$ cat src/rtl/cursor_draw_if.sv
// Port bundle between cursor_draw, the paint control FSM and the framebuffer ports.
// The master side is the environment and the slave side is cursor_draw.
interface cursor_draw_if #(
    parameter int ADDR_W = 12
);
    logic              start;
    logic [7:0]        in_x;
    logic [7:0]        in_y;
    logic              paint_we;
    logic [ADDR_W-1:0] paint_addr;
    logic [7:0]        paint_data;
    logic              rd_en;
    logic [ADDR_W-1:0] rd_addr;
    logic [7:0]        rd_data;
    logic              wr_en;
    logic [ADDR_W-1:0] wr_addr;
    logic [7:0]        px_data;
    logic              busy;
    logic              done;

    modport master (
        output start, in_x, in_y, paint_we, paint_addr, paint_data, rd_data,
        input  rd_en, rd_addr, wr_en, wr_addr, px_data, busy, done
    );

    modport slave (
        input  start, in_x, in_y, paint_we, paint_addr, paint_data, rd_data,
        output rd_en, rd_addr, wr_en, wr_addr, px_data, busy, done
    );
endinterface

$ cat src/rtl/cursor_draw.sv
// Draws the 5-pixel "+" cursor: restores the previously saved background first,
// then saves the new background and writes the cursor colour, one pixel per step.
module cursor_draw #(
    parameter int          SCREEN_W     = 64,
    parameter int          SCREEN_H     = 64,
    parameter int          ADDR_W       = 12,
    parameter logic [7:0]  CURSOR_COLOR = 8'hFF
) (
    input  logic         clk,
    input  logic         rst,
    cursor_draw_if.slave bus
);
    typedef enum logic [2:0] {IDLE, RESTORE, READ, SAVE, DONE} state_t;

    localparam logic signed [8:0] W_S = 9'(SCREEN_W);
    localparam logic signed [8:0] H_S = 9'(SCREEN_H);

    state_t            state, state_nx;
    logic [2:0]        k;
    logic [7:0]        x_lat, y_lat;
    logic              armed;
    logic [4:0]        saved_valid;
    logic [ADDR_W-1:0] saved_addr [5];
    logic [7:0]        saved_px   [5];

    logic signed [8:0] px, py;
    logic              clipped;
    logic [ADDR_W-1:0] pix_addr;

    // Coordinates of pixel k; 9-bit signed so an edge offset lands outside the screen instead of wrapping.
    always_comb begin
        px = $signed({1'b0, x_lat});
        py = $signed({1'b0, y_lat});
        case (k)
            3'd1:    px = px - 9'sd1;
            3'd2:    px = px + 9'sd1;
            3'd3:    py = py - 9'sd1;
            3'd4:    py = py + 9'sd1;
            default: ;
        endcase
        clipped  = px[8] || (px >= W_S) || py[8] || (py >= H_S);
        pix_addr = ADDR_W'(32'(unsigned'(py)) * 32'(SCREEN_W) + 32'(unsigned'(px)));
    end

    always_ff @(posedge clk) begin
        if (rst) state <= IDLE;
        else     state <= state_nx;
    end

    always_comb begin
        state_nx = state;
        unique case (state)
            IDLE:    if (bus.start && armed) state_nx = RESTORE;
            RESTORE: if (k == 3'd4) state_nx = READ;
            READ:    state_nx = SAVE;
            SAVE:    state_nx = (k == 3'd4) ? DONE : READ;
            DONE:    state_nx = IDLE;
            default: state_nx = IDLE;
        endcase
    end

    // NOTE: every output gets a default before the case, so no path leaves one unassigned and no latch is inferred.
    always_comb begin
        bus.rd_en   = 1'b0;
        bus.rd_addr = '0;
        bus.wr_en   = 1'b0;
        bus.wr_addr = '0;
        bus.px_data = '0;
        bus.busy    = (state != IDLE);
        bus.done    = (state == DONE);
        case (state)
            RESTORE: if (saved_valid[k]) begin
                bus.wr_en   = 1'b1;
                bus.wr_addr = saved_addr[k];
                bus.px_data = saved_px[k];
            end
            READ: if (!clipped) begin
                bus.rd_en   = 1'b1;
                bus.rd_addr = pix_addr;
            end
            SAVE: if (!clipped) begin
                bus.wr_en   = 1'b1;
                bus.wr_addr = pix_addr;
                bus.px_data = CURSOR_COLOR;
            end
            default: ;
        endcase
    end

    // NOTE: saved_addr/saved_px are left out of reset; saved_valid alone decides whether an entry means anything.
    always_ff @(posedge clk) begin
        if (rst) begin
            armed       <= 1'b1;
            saved_valid <= '0;
            k           <= '0;
            x_lat       <= '0;
            y_lat       <= '0;
        end else begin
            // Keep saved backgrounds coherent with paint writes landing under the cursor.
            for (int j = 0; j < 5; j++) begin
                if (bus.paint_we && saved_valid[j] && (bus.paint_addr == saved_addr[j]))
                    saved_px[j] <= bus.paint_data;
            end
            case (state)
                IDLE: begin
                    if (bus.start && armed) begin
                        x_lat <= bus.in_x;
                        y_lat <= bus.in_y;
                        k     <= '0;
                        armed <= 1'b0;
                    end else if (!bus.start) begin
                        armed <= 1'b1;
                    end
                end
                RESTORE: begin
                    if (k == 3'd4) begin
                        k           <= '0;
                        saved_valid <= '0;
                    end else begin
                        k <= k + 3'd1;
                    end
                end
                SAVE: begin
                    if (!clipped) begin
                        saved_px[k]    <= (bus.paint_we && (bus.paint_addr == pix_addr)) ? bus.paint_data
                                                                                         : bus.rd_data;
                        saved_addr[k]  <= pix_addr;
                        saved_valid[k] <= 1'b1;
                    end
                    if (k != 3'd4) k <= k + 3'd1;
                end
                default: ;
            endcase
        end
    end
endmodule

$ cat src/flat_wrapper.sv
// flat-port wrapper written by rule: the top's interface ports become plain ports
module cursor_draw_flat 
#(
    parameter int          SCREEN_W     = 64,
    parameter int          SCREEN_H     = 64,
    parameter int          ADDR_W       = 12,
    parameter logic [7:0]  CURSOR_COLOR = 8'hFF
)
  (clk, rst, bus_start, bus_in_x, bus_in_y, bus_paint_we, bus_paint_addr, bus_paint_data, bus_rd_data, bus_rd_en, bus_rd_addr, bus_wr_en, bus_wr_addr, bus_px_data, bus_busy, bus_done);
  cursor_draw_if #(.ADDR_W(ADDR_W)) bus_i ();
  input  logic clk;
  input  logic rst;
  input wire logic [$bits(bus_i.start)-1:0] bus_start;
  input wire logic [$bits(bus_i.in_x)-1:0] bus_in_x;
  input wire logic [$bits(bus_i.in_y)-1:0] bus_in_y;
  input wire logic [$bits(bus_i.paint_we)-1:0] bus_paint_we;
  input wire logic [$bits(bus_i.paint_addr)-1:0] bus_paint_addr;
  input wire logic [$bits(bus_i.paint_data)-1:0] bus_paint_data;
  input wire logic [$bits(bus_i.rd_data)-1:0] bus_rd_data;
  output wire logic [$bits(bus_i.rd_en)-1:0] bus_rd_en;
  output wire logic [$bits(bus_i.rd_addr)-1:0] bus_rd_addr;
  output wire logic [$bits(bus_i.wr_en)-1:0] bus_wr_en;
  output wire logic [$bits(bus_i.wr_addr)-1:0] bus_wr_addr;
  output wire logic [$bits(bus_i.px_data)-1:0] bus_px_data;
  output wire logic [$bits(bus_i.busy)-1:0] bus_busy;
  output wire logic [$bits(bus_i.done)-1:0] bus_done;
  assign bus_i.start = bus_start;
  assign bus_i.in_x = bus_in_x;
  assign bus_i.in_y = bus_in_y;
  assign bus_i.paint_we = bus_paint_we;
  assign bus_i.paint_addr = bus_paint_addr;
  assign bus_i.paint_data = bus_paint_data;
  assign bus_i.rd_data = bus_rd_data;
  assign bus_rd_en = bus_i.rd_en;
  assign bus_rd_addr = bus_i.rd_addr;
  assign bus_wr_en = bus_i.wr_en;
  assign bus_wr_addr = bus_i.wr_addr;
  assign bus_px_data = bus_i.px_data;
  assign bus_busy = bus_i.busy;
  assign bus_done = bus_i.done;
  cursor_draw #(.SCREEN_W(SCREEN_W), .SCREEN_H(SCREEN_H), .ADDR_W(ADDR_W), .CURSOR_COLOR(CURSOR_COLOR)) u_core (.clk(clk), .rst(rst), .bus(bus_i));
endmodule
$ cat config.mk
export PLATFORM = asap7
export DESIGN_NAME = cursor_draw_flat
export DESIGN_NICKNAME = d
export VERILOG_FILES = /design/src/rtl/cursor_draw_if.sv /design/src/rtl/cursor_draw.sv /design/src/flat_wrapper.sv
export SDC_FILE = /design/constraint.sdc
export NUM_CORES = 1
export LEC_CHECK = 0
export BUFFER_PORTS_ARGS = -buffer_cell BUFx2_ASAP7_75t_R
export CAP_MARGIN = 25
export CORE_AREA = 1 1 21.9 22.1
export CORNER = BC
export CTS_CLUSTER_DIAMETER = 10
export CTS_CLUSTER_SIZE = 16
export DETAILED_ROUTE_END_ITERATION = 10
export DIE_AREA = 0 0 22.9 23.1
export GPL_TIMING_DRIVEN = 1
export PLACE_DENSITY = 0.56
export SYNTH_ARGS = -nofsm -noshare
export SYNTH_HDL_FRONTEND = slang
export SYNTH_SLANG_ARGS = --single-unit
$ cat constraint.sdc
# times in ps, capacitances in fF
create_clock -name clk -period 776 [get_ports clk]
set_clock_uncertainty 5 [all_clocks]
set_input_delay 77.6 -clock clk [delete_from_list [all_inputs] [get_ports clk]]
set_output_delay 77.6 -clock clk [all_outputs]
set_load 1 [all_outputs]
==> results.md, run 1 <==
- The flow ran to the end, and the final reports show no timing, DRC or antenna violations.
- In this run the standard cell core region covers 433.3 um^2.
- The reported leakage power is 124.4 nW.
- The top flip-flop cell by instance count after synthesis is DFFHQNx1.
- Counting distinct cell types in the post-synthesis netlist gives 44.
- For this run, the number of standard cells in the final layout without fillers is 1552.
- The total count of hold-check failures in the final report is 0.
- Across every metal layer, demand over resource in global routing totals 10.05%.
- Of the cells placed in the final design, the portion with a size suffix greater than 1 is 35.91%.
- Dividing the synthesized area by the synthesized cell count gives 0.1245 um^2.
- The clock-pin slew of the registers on the worst-case setup and hold paths is 15 ps.
- The start point of the critical path is u_core.k[2].
- Hold repair after CTS inserted 0 buffers.
- In the detailed route, the total length drawn on M3 is 2083 um.
- The number of buffers added by the clock tree synthesis step is 17.
- The via count of the first global-routing pass is 11182.
- Across the run, the number of max-cap violations was 0.
- The detailed router finished its first iteration with 402 violations.
- The number of pins with negative max-slew slack in the final report is 0.
- The post-detailed-route wirelength per cell is 2.835 um.
- In the final timing run, aggregate negative setup slack is 0 ps.
- In this run the clock root is driven by a BUFx4.
- The total overflow left after global routing is 0.
- For this run, the register share of the synthesized area comes to 32.21%.
- In this run the most critical hold path is launched from bus_in_x[7].
- The final count of negative-setup-slack endpoints is 0.
- Setup repair after global routing left no endpoint under its margin.
- The post-synthesis register bit count is 191.
- The die covers 529.0 um^2.
- The critical path required time is 693 ps.
- Once placement completed, the tool counted placed cells totaling 1520.
- Counting every net in the synthesized netlist gives 1442.
- The start-to-end type of the worst setup path is reg -> out.
- The clock drives 191 sinks.
- In the routed design, unresolved DRC markers number 0.
- Of all cell types, the one taking the most synthesized area is DFFHQNx1.
- The maximum fanout along the worst path is 28.
- Derived from the worst setup path, the maximum achievable clock frequency is 1366 MHz.
- The critical path endpoint category is a primary output.
- The count of buffers added on input and output ports is 83.
- The clock tree buffer depth is 2.
- The effective utilization at floorplan is 39.90%.
- The routed length on M2 is 1806 um.
- The cell count after synthesis is 1389.
- 0 antenna diodes ended up in the layout.
- The iteration count of the initial detailed-routing pass is 4.
- The post-CTS setup buffer count is 0.
- The share of synthesized registers carrying an async set or reset is 0%.
- The total number of yosys warnings is 1.
- Across the VDD grid, the largest voltage drop is 0.001917 V.
- The worst setup path is launched from a flop.
- At the end of routability-driven placement, the weighted congestion stood at 0.5821.
- The worst hold path class is in -> reg.
- The final design area excluding fillers is 182.3 um^2.
- Measured along the x axis, the die boundary spans 22.90 um.
- The global-route wire length before repair is 6528 um.
- Leaving out fill and tap cells, the most frequent cells in the layout are DFFHQNx1 (190), NAND2x1 (178), INVx1 (127).
- The time the worst path needs with I/O delays and setup is 732.0 ps.
- The number of nets still failing antenna checks after routing is 0.
- The total of cells resized after clock tree synthesis is 0.
- The later pin in the worst-skew pair is clocked with a latency of 68 ps.
- Leaving out fill and tap cells, the most frequent cell in the layout is DFFHQNx1.
- The number of vias in the routed layout is 12682.
- In this run the cell area of the synthesized design comes to 172.9 um^2.
- The net count of the finished layout is 1438.
- The total placed instance area is 175.5 um^2.
- After synthesis, the largest area contributor takes up 32.21% of total cell area.
- The overall power of the completed layout is 0.0009806 W.
- The largest net degree at the start of global routing is 83.
- The wire length after detailed routing is 4400 um.
- The row count is 77.
- The register-to-register path setup slack is 96 ps.
- The portion of the clock cycle consumed by the worst path in the final layout is 94.33%.
- The worst-margin pin slew is 200.4 ps.
- The placed wire-length estimate is 3167 um.
- The startpoint identified for the worst register-to-register timing path is u_core.k[2].
- The layout-stage area growth over the synthesis result is 5.446%.
- After synthesis, the cell types taking the most area are DFFHQNx1 (32%), NAND2x1 (9.0%), OA211x2 (6.9%), AO21x1 (5.6%), OA21x2 (5.4%).
- The routed design uses 417 um of M4 wire.
- The via count normalized by instance count is 8.171.
- Headroom to the max-slew limit came out at 37.39%.
- During I/O placement, the number of pins put on the boundary was 84.
- The height of the die is 23.10 um.
- Dividing total power by cell area gives a power density of 5378 nW/um^2.
- The number of H-tree branching levels is 4.
- The worst path arrival time is 649 ps.
- TritonCTS built the clock tree.
-- per-stage QoR --
step                hold WS, ps  util (%)  setup slack, ps
finish                    24.77     42.08            44.03
global route              16.81     42.08            19.47
CTS                       18.98     42.08            53.93
detailed placement        39.69     40.51            101.1
global placement          39.56     40.43            110.3
floorplan                 38.65         -            230.2
-- flip-flops by register name (all words and copies together) (netlist names), named ones only --
name	flops
u_core.y_lat	8
u_core.armed	1
u_core.x_lat	8
u_core.k	3
u_core.saved_addr	96
u_core.state	3
u_core.saved_px	64
u_core.saved_valid	5
-- cell families after synthesis --
| logic type | count (synthesis) | synth area share (%) |
|---|---|---|
| and+or+nand+nor | 457 | 24.06 |
| buffers and inverters | 247 | 8.727 |
| DFF | 191 | 32.21 |
| adders and majority gates | 5 | 0.5902 |
| xor gates and xnor gates | 81 | 7.530 |
| AOI/OAI and AO/OA | 408 | 26.88 |
-- worst max-delay path: stages (launching register included) --
cell and delay [ps]:
DFFHQNx1 63, BUFx3 34, OR2x2 36, INVx1 41
FAx1 47, AOI211x1 37, AO21x1 27, FAx1 26
INVx1 13, OR5x1 33, OA21x2 14, XNOR2x2 18
OA211x2 25, NOR2x1 18, NOR3x1 33, BUFx3 36
AO32x1 39, BUFx2 16
-- layout make-up --
class / instances / area, um^2
multi-input cells: 951 / 102.1
clock buffers: 27 / 6.080
well taps: 154 / 4.491
repair buffers: 96 / 7.538
inverters: 128 / 5.642
clock inverters: 5 / 0.7290
fillers: 2220 / 251.0
flip-flops and latches: 191 / 55.72
-- synth_stat cells, drive strengths merged, types with 22 or more instances --
| library cell | number |
|---|---|
| AO21 | 112 |
| INV | 128 |
| NOR2 | 64 |
| OR3 | 45 |
| OA21 | 91 |
| BUF | 119 |
| AO221 | 42 |
| OA211 | 102 |
| AND2 | 46 |
| XOR2 | 28 |
| OR4 | 22 |
| DFFHQN | 191 |
| AND3 | 45 |
| XNOR2 | 53 |
| NAND2 | 180 |
-- routing by layer --
layer | part of all wire (%) | GRT usage [%] | vias up
M7 | 0 | 0 | -
M6 | 0 | 0 | 0
M5 | 2.1 | 2.146 | 0
M4 | 9.5 | 3.679 | 98
M3 | 47 | 19.57 | 707
M2 | 41 | 23.65 | 7096
M1 | - | - | 4781
-- report_power, final --
group          switching, W  total, W  internal (W)
clock network      0.000151  0.000379      0.000228
logic              0.000106  0.000207      0.000101
registers         0.0000150  0.000394      0.000379
-- path summary, 6_finish.rpt --
path	depth (start not counted)	to
setup reg to reg	19	u_core.saved_px[1][1]
hold reg to reg	2	u_core.saved_addr[6][5]
setup / recovery	17	bus_wr_addr[6]
hold / removal	2	u_core.x_lat[7]
(Power assumes the default switching activity.)
==> run 2: changes to the inputs <==
- PLACE_DENSITY: 0.56 -> 0.63
==> results.md, run 2 (synthesis gave the netlist of run 1 again) <==
- The M3 demand-to-capacity share in global routing came to 19.00% (-0.57 points).
- The net total in the final layout was 1439 (+0.070%).
- The start-to-end type of the worst setup path is reg -> out.
- The switching power was 0.0002905 W (+6.7%).
- The number of buffers added by the clock tree synthesis step came to 17 (unchanged).
- The fraction of power spent switching nets is 30.54% (+2.8 points).
- The internal power consumption came to 0.0006606 W (-6.7%).
- The worst-margin pin slew was 209.7 ps (+9.318 ps).
- The nature of the critical path startpoint is a flop.
- The run finished with clean final reports.
- The global-route wire length before repair is 6331 um (-3.0%).
- The clock-pin slew of the registers on the worst-case setup and hold paths is 15 ps (about the same).
- The aggregate global routing overflow is 0 (unchanged).
- The reported leakage power is 123.4 nW (-0.83%).
- The start point of the critical path is u_core.k[1].
- The critical path required time is 693 ps (about the same).
- The total placed instance area was 175.4 um^2 (about the same).
- STA classifies the critical path endpoint as a primary output.
- The final cell count without fillers was 1553 (+0.064%).
- The number of flip-flops in the largest register is 96 (unchanged).
- The core box area came to 433.3 um^2 (unchanged).
- The number of H-tree branching levels came to 4 (unchanged).
- The count of unresolved DRC violations after routing came to 0 (unchanged).
- The M2 usage is 23.21% (-0.44 points).
- The final design utilization is 42.04% (about the same).
- The number of hold-repair buffers added at the cts stage was 0 (unchanged).
- The via count normalized by instance count is 8.258 (+1.1%).
- The clock tree buffer depth is 2 (unchanged).
- The cell type of the slowest stage on the worst timing path is NOR3x1.
- The placed wire-length estimate is 3060 um (-3.4%).
- The sum of negative setup slack was 0 ps (unchanged).
- The maximum vdd ir drop came to 0.002591 V (+35%).
- The overall global routing resource usage came to 9.740% (-0.31 points).
- The post-detailed-route wirelength per cell is 2.787 um (-1.7%).
- The count of placed standard cells including taps is 1521 (+0.066%).
- The die area is 529.0 um^2 (unchanged).
- The clock latency of the later-clocked register in the worst-skew pair is 69 ps (about the same).
- The die extent in x is 22.90 um (unchanged).
- The effective utilization at floorplan is 39.90% (unchanged).
- The number of vias in the routed layout was 12824 (+1.1%).
- The fraction of final layout cells with drive strength greater than 1 is 35.95% (+0.046 points).
- The global-route layer with the greatest usage is M2.
- Walking the worst path, the cells encountered are BUFx3 -> NAND2x1 -> OR2x2 -> INVx1 -> FAx1 -> AOI211x1 -> AO21x1 -> FAx1 -> INVx1 -> OR5x1 -> OA21x2 -> XNOR2x2 -> OA211x2 -> NOR2x1 -> NOR3x1 -> BUFx3 -> AO32x1 -> BUFx2.
- The number of pins with negative max-slew slack in the final report was 0 (unchanged).
- The part of the total power dissipated in the clock network is 37.0% (-1.7 points).
- The final count of negative-setup-slack endpoints is 0 (unchanged).
- In the layout the commonest cells are DFFHQNx1 (190), NAND2x1 (178), INVx1 (127).
- The total stage count of the critical path was 18 (+1).
- The portion of total power attributed to combinational logic is 21.6% (+0.5 points).
- The height of the die is 23.10 um (unchanged).
- The total number of clock tree sinks was 191 (unchanged).
- The largest incremental delay on the critical path came to 51 ps (-12 ps).
- The family with the most delay on the worst path is simple AND/OR/NAND/NOR gates.
- The highest clock rate is 1376 MHz (+0.75%).
- The count of input and output buffers is 83 (unchanged).
- The capture instance of the worst register-to-register path is u_core.saved_px[0][7].
- The buffer cell driving the clock tree root is BUFx4.
- The starting DRC count in detailed routing is 423 (+5.2%).
- The weighted congestion at the end of routability-driven global placement came to 0.5881 (+1.0%).
- The post-CTS setup buffer count is 0 (unchanged).
- The largest net degree at the start of global routing is 108 (+30%).
- The final design area excluding fillers is 182.2 um^2 (about the same).
- More flip-flops sit in one register than any other, and that register is u_core.saved_addr.
- The register share of total power is 41.4% (+1.2 points).
- The total count of hold-check failures in the final report is 0 (unchanged).
- The maximum fanout along the worst path is 21 (-25%).
- In the final layout, the registers with the most flip-flops are u_core.saved_addr (96), u_core.saved_px (64).
- TritonCTS built the clock tree.
- The row count is 77 (unchanged).
- The iteration count of the initial detailed-routing pass is 5 (+1).
- The min-delay analysis places its worst path in the category in -> reg.
- The wire length after detailed routing is 4328 um (-1.6%).
- The number of max-cap violations came to 0 (unchanged).
- The via count of the first global-routing pass was 11176 (-0.054%).
- Setup repair after global routing left no endpoint under its margin.
- The total power density per cell area came to 5222 nW/um^2 (-2.9%).
- The I/O pin total is 84 (unchanged).
- The buffering stage count on the worst path with inverters included is 5 (unchanged).
- The depth of the most critical reg-to-reg path was 20 (+1).
- The headroom to the max-slew limit is 34.47% (-2.9 points).
- The layout-stage area growth over the synthesis result is 5.354% (about the same).
- The time the worst path needs with I/O delays and setup is 726.5 ps (-5.462 ps).
- The source of the worst register-to-register timing path is u_core.k[1].
- The number of nets still failing antenna checks after routing is 0 (unchanged).
- The diode insertion count for antenna repair was 0 (unchanged).
- The portion of the clock cycle consumed by the worst path in the final layout was 93.62% (-0.70 points).
- The total of cells resized after clock tree synthesis is 0 (unchanged).
- The critical path capture point is bus_wr_addr[2].
- The beginning of the worst hold path is bus_in_x[5].
- The worst path arrival time was 644 ps (-5 ps).
- The global-route track usage on M4 is 3.040% (-0.64 points).
- The register-to-register path setup slack is 136 ps (+40 ps).
- The library cell used most frequently in the layout, excluding fill and tap cells, is DFFHQNx1.
-- run 2: cell type report --
class / instances / area (um^2)
flip-flops and latches: 191 / 55.72
well taps: 154 / 4.491
multi-input cells: 951 / 102.1
fillers: 2153 / 251.2
repair buffers: 97 / 7.450
inverters: 128 / 5.642
clock inverters: 12 / 2.260
clock buffers: 20 / 4.476
-- run 2: metrics by stage --
step	power, W	hold WS [ps]	setup WS, ps
after CTS	0.0009535	19.95	53.30
final	0.0009513	25.12	49.49
after global placement	0.0006107	39.57	139.4
after global routing	0.0009733	18.07	23.96
after detailed placement	0.0006108	39.54	128.3
after floorplan	0.0005844	38.65	230.2
-- run 2: worst min path at each step --
stage                                     to  depth (start not counted)
global placement     u_core.saved_addr[6][5]                          2
CTS                          u_core.x_lat[5]                          2
detailed placement   u_core.saved_addr[6][2]                          2
floorplan           u_core.saved_addr[6][10]                          2
finish                       u_core.x_lat[5]                          2
global route                 u_core.x_lat[5]                          2
-- run 2: power by group through the flow --
stage	sequential, W	combinational, W	clock [W]
CTS	0.000394	0.000205	0.000355
floorplan	0.000401	0.000184	0
global placement	0.000407	0.000204	0
detailed placement	0.000406	0.000204	0
global route	0.000395	0.000213	0.000366
finish	0.000394	0.000205	0.000352
-- run 2: metal layers --
metal | vias to the layer above | wire length [um]
M6 | 0 | 0
M1 | 4784 | -
M4 | 86 | 409
M5 | 0 | 102
M3 | 773 | 2056
M7 | - | 0
M2 | 7181 | 1759
==> run 3: changes to the inputs <==
- CORE_AREA: 1 1 21.9 22.1 -> 1.5 1.5 22.4 22.6
- DIE_AREA: 0 0 22.9 23.1 -> 0 0 23.9 24.1
==> results.md, run 3 (synthesis gave the netlist of run 1 again) <==
- The flow ran to the end, and the final reports show no timing, DRC or antenna violations.
- The number of vias in the routed layout came to 12633 (-1.5%).
- The clock latency of the later-clocked register in the worst-skew pair is 66 ps (-3 ps).
- The post-CTS setup buffer count came to 0 (unchanged).
- The total power density per cell area was 5067 nW/um^2 (-3.0%).
- The via count of the first global-routing pass is 11008 (-1.5%).
- The largest net degree at the start of global routing is 95 (-12%).
- Setup repair after global routing left no endpoint under its margin.
- The row count came to 77 (unchanged).
- The global-route wire length before repair is 6323 um (-0.13%).
- The iteration count of the initial detailed-routing pass is 4 (-1).
- The highest clock rate came to 1367 MHz (-0.70%).
- The register share of total power is 43.3% (+1.9 points).
- The part of the total power dissipated in the clock network came to 34.4% (-2.6 points).
- The wire length after detailed routing was 4250 um (-1.8%).
- The final count of negative-setup-slack endpoints is 0 (unchanged).
- The post-detailed-route wirelength per cell is 2.737 um (-1.8%).
- The overall global routing resource usage came to 8.731% (-1.0 points).
- STA classifies the critical path startpoint as a flop.
- The register ranked first by flip-flop count is u_core.saved_addr.
- The diode insertion count for antenna repair is 0 (unchanged).
- The switching power came to 0.0002642 W (-9.1%).
- The number of max-cap violations is 0 (unchanged).
- The count of filler cells inserted in the layout is 2163 (+0.46%).
- The worst hold path class is in -> reg.
- The internal power consumption is 0.0006518 W (-1.3%).
- The portion of total power attributed to combinational logic is 22.2% (+0.6 points).
- The final worst-path setup slack is 44.36 ps (-5.137 ps).
- The I/O pin total is 84 (unchanged).
- The effective utilization at floorplan is 39.90% (unchanged).
- The placed wire-length estimate was 3038 um (-0.70%).
- The aggregate global routing overflow is 0 (unchanged).
- The number of nets still failing antenna checks after routing is 0 (unchanged).
- The number of flip-flops in the largest register was 96 (unchanged).
- The worst path arrival time is 649 ps (+5 ps).
- The clock tree buffer depth is 2 (unchanged).
- The post-placement setup slack is 121.5 ps (-6.764 ps).
- The time the worst path needs with I/O delays and setup is 731.6 ps (+5.137 ps).
- The headroom to the max-slew limit came to 31.89% (-2.6 points).
- The count of input and output buffers came to 83 (unchanged).
- The fraction of power spent switching nets is 28.84% (-1.7 points).
- The count of unresolved DRC violations after routing is 0 (unchanged).
- The largest registers in the layout are u_core.saved_addr (96), u_core.saved_px (64).
- The maximum vdd ir drop is 0.001687 V (-35%).
- STA classifies the critical path endpoint as a primary output.
- The number of H-tree branching levels is 4 (unchanged).
- The total number of clock tree sinks is 191 (unchanged).
- The die area was 576.0 um^2 (+8.9%).
- The total count of hold-check failures in the final report came to 0 (unchanged).
- The portion of the clock cycle consumed by the worst path in the final layout is 94.28% (+0.66 points).
- The clock-pin slew of the registers on the worst-case setup and hold paths came to 14 ps (about the same).
- The TritonCTS clock tree is done.
- The number of buffers added by the clock tree synthesis step is 17 (unchanged).
- The maximum fanout along the worst path is 30 (+43%).
- The core box area is 433.3 um^2 (unchanged).
- The starting DRC count in detailed routing is 413 (-2.4%).
- The total of cells resized after clock tree synthesis came to 0 (unchanged).
- The net total in the final layout is 1439 (unchanged).
- The top cell types in the final layout, fill and taps aside, are DFFHQNx1 (190), NAND2x1 (178), INVx1 (127).
- The weighted congestion at the end of routability-driven global placement is 0.5643 (-4.0%).
- The fraction of final layout cells with drive strength greater than 1 is 35.95% (unchanged).
- The buffer cell driving the clock tree root is BUFx4.
- The number of pins with negative max-slew slack in the final report came to 0 (unchanged).
- The via count normalized by instance count is 8.135 (-1.5%).
- The worst-margin pin slew is 218.0 ps (+8.276 ps).
- The height of the die is 24.10 um (+4.3%).
- The library cell used most frequently in the layout, excluding fill and tap cells, is DFFHQNx1.
- The reported leakage power came to 122.2 nW (-0.94%).
- The sum of negative setup slack is 0 ps (unchanged).
- The start-to-end type of the worst setup path is reg -> out.
- The die extent in x is 23.90 um (+4.4%).
- The area growth from synthesis to layout is 4.562%.
- The number of hold-repair buffers added at the cts stage came to 0 (unchanged).
- The critical path required time was 693 ps (about the same).
## run 3: metal layers
layer | GRT usage [%] | up-vias | wire length [um]
M1 | - | 4785 | -
M2 | 21.60 | 7005 | 1727
M3 | 17.35 | 763 | 2045
M4 | 1.687 | 80 | 379
M5 | 1.838 | 0 | 98
M6 | 0 | 0 | 0
M7 | 0 | - | 0
## run 3: worst paths after layout
check | to | slack (ps) | cells past startpoint | start
hold / removal | u_core.y_lat[2] | 27 | 2 | bus_in_y[2]
setup / recovery | bus_px_data[7] | 44 | 18 | u_core.k[1]
setup reg to reg | u_core.saved_px[0][7] | 115 | 20 | u_core.k[1]
hold reg to reg | u_core.saved_addr[6][2] | 40 | 2 | u_core.saved_addr[6][2]
## run 3: critical path, stage by stage (launching register included)
cell and delay [ps]:
DFFHQNx1 34, BUFx3 29, NAND2x1 30, OR2x2 34, INVx1 41, FAx1 47
AOI211x1 37, AO21x1 27, FAx1 27, INVx1 13, OR5x1 33, OA21x2 14
XNOR2x2 18, OA211x2 26, NOR2x1 18, NOR3x1 64, BUFx3 41, AO21x1 18
BUFx2 15
## run 3: metrics by stage
step | area (um^2) | power, W | cells | hold slack (ps) | util (%)
after floorplan | 172.9 | 0.0005844 | 1389 | 38.65 | -
after global placement | 175.3 | 0.0006114 | 1521 | 39.53 | 40.46
after detailed placement | 175.3 | 0.0006115 | 1521 | 39.62 | 40.46
after CTS | 180.8 | 0.0009183 | 1553 | 23.38 | 41.72
after global routing | 180.8 | 0.0009377 | 1553 | 21.53 | 41.72
final | 180.8 | 0.0009161 | 1553 | 26.80 | 41.72
## run 3: power by group through the flow
stage / clock [W] / combinational (W) / sequential [W]
6_report: 0.000316 / 0.000203 / 0.000397
5_1_grt: 0.000328 / 0.000211 / 0.000398
4_1_cts: 0.000318 / 0.000203 / 0.000397
3_5_place_dp: 0 / 0.000202 / 0.000409
3_3_place_gp: 0 / 0.000202 / 0.000409
2_1_floorplan: 0 / 0.000184 / 0.000401
## run 3: layout make-up
cell class | instances | area (um^2) | share of cell area (%)
multi-input cells | 951 | 102.1 | 56.49
flip-flops and latches | 191 | 55.72 | 30.82
repair buffers | 97 | 7.334 | 4.056
inverters | 128 | 5.642 | 3.121
clock buffers | 27 | 4.797 | 2.653
well taps | 154 | 4.491 | 2.484
clock inverters | 5 | 0.6853 | 0.3790
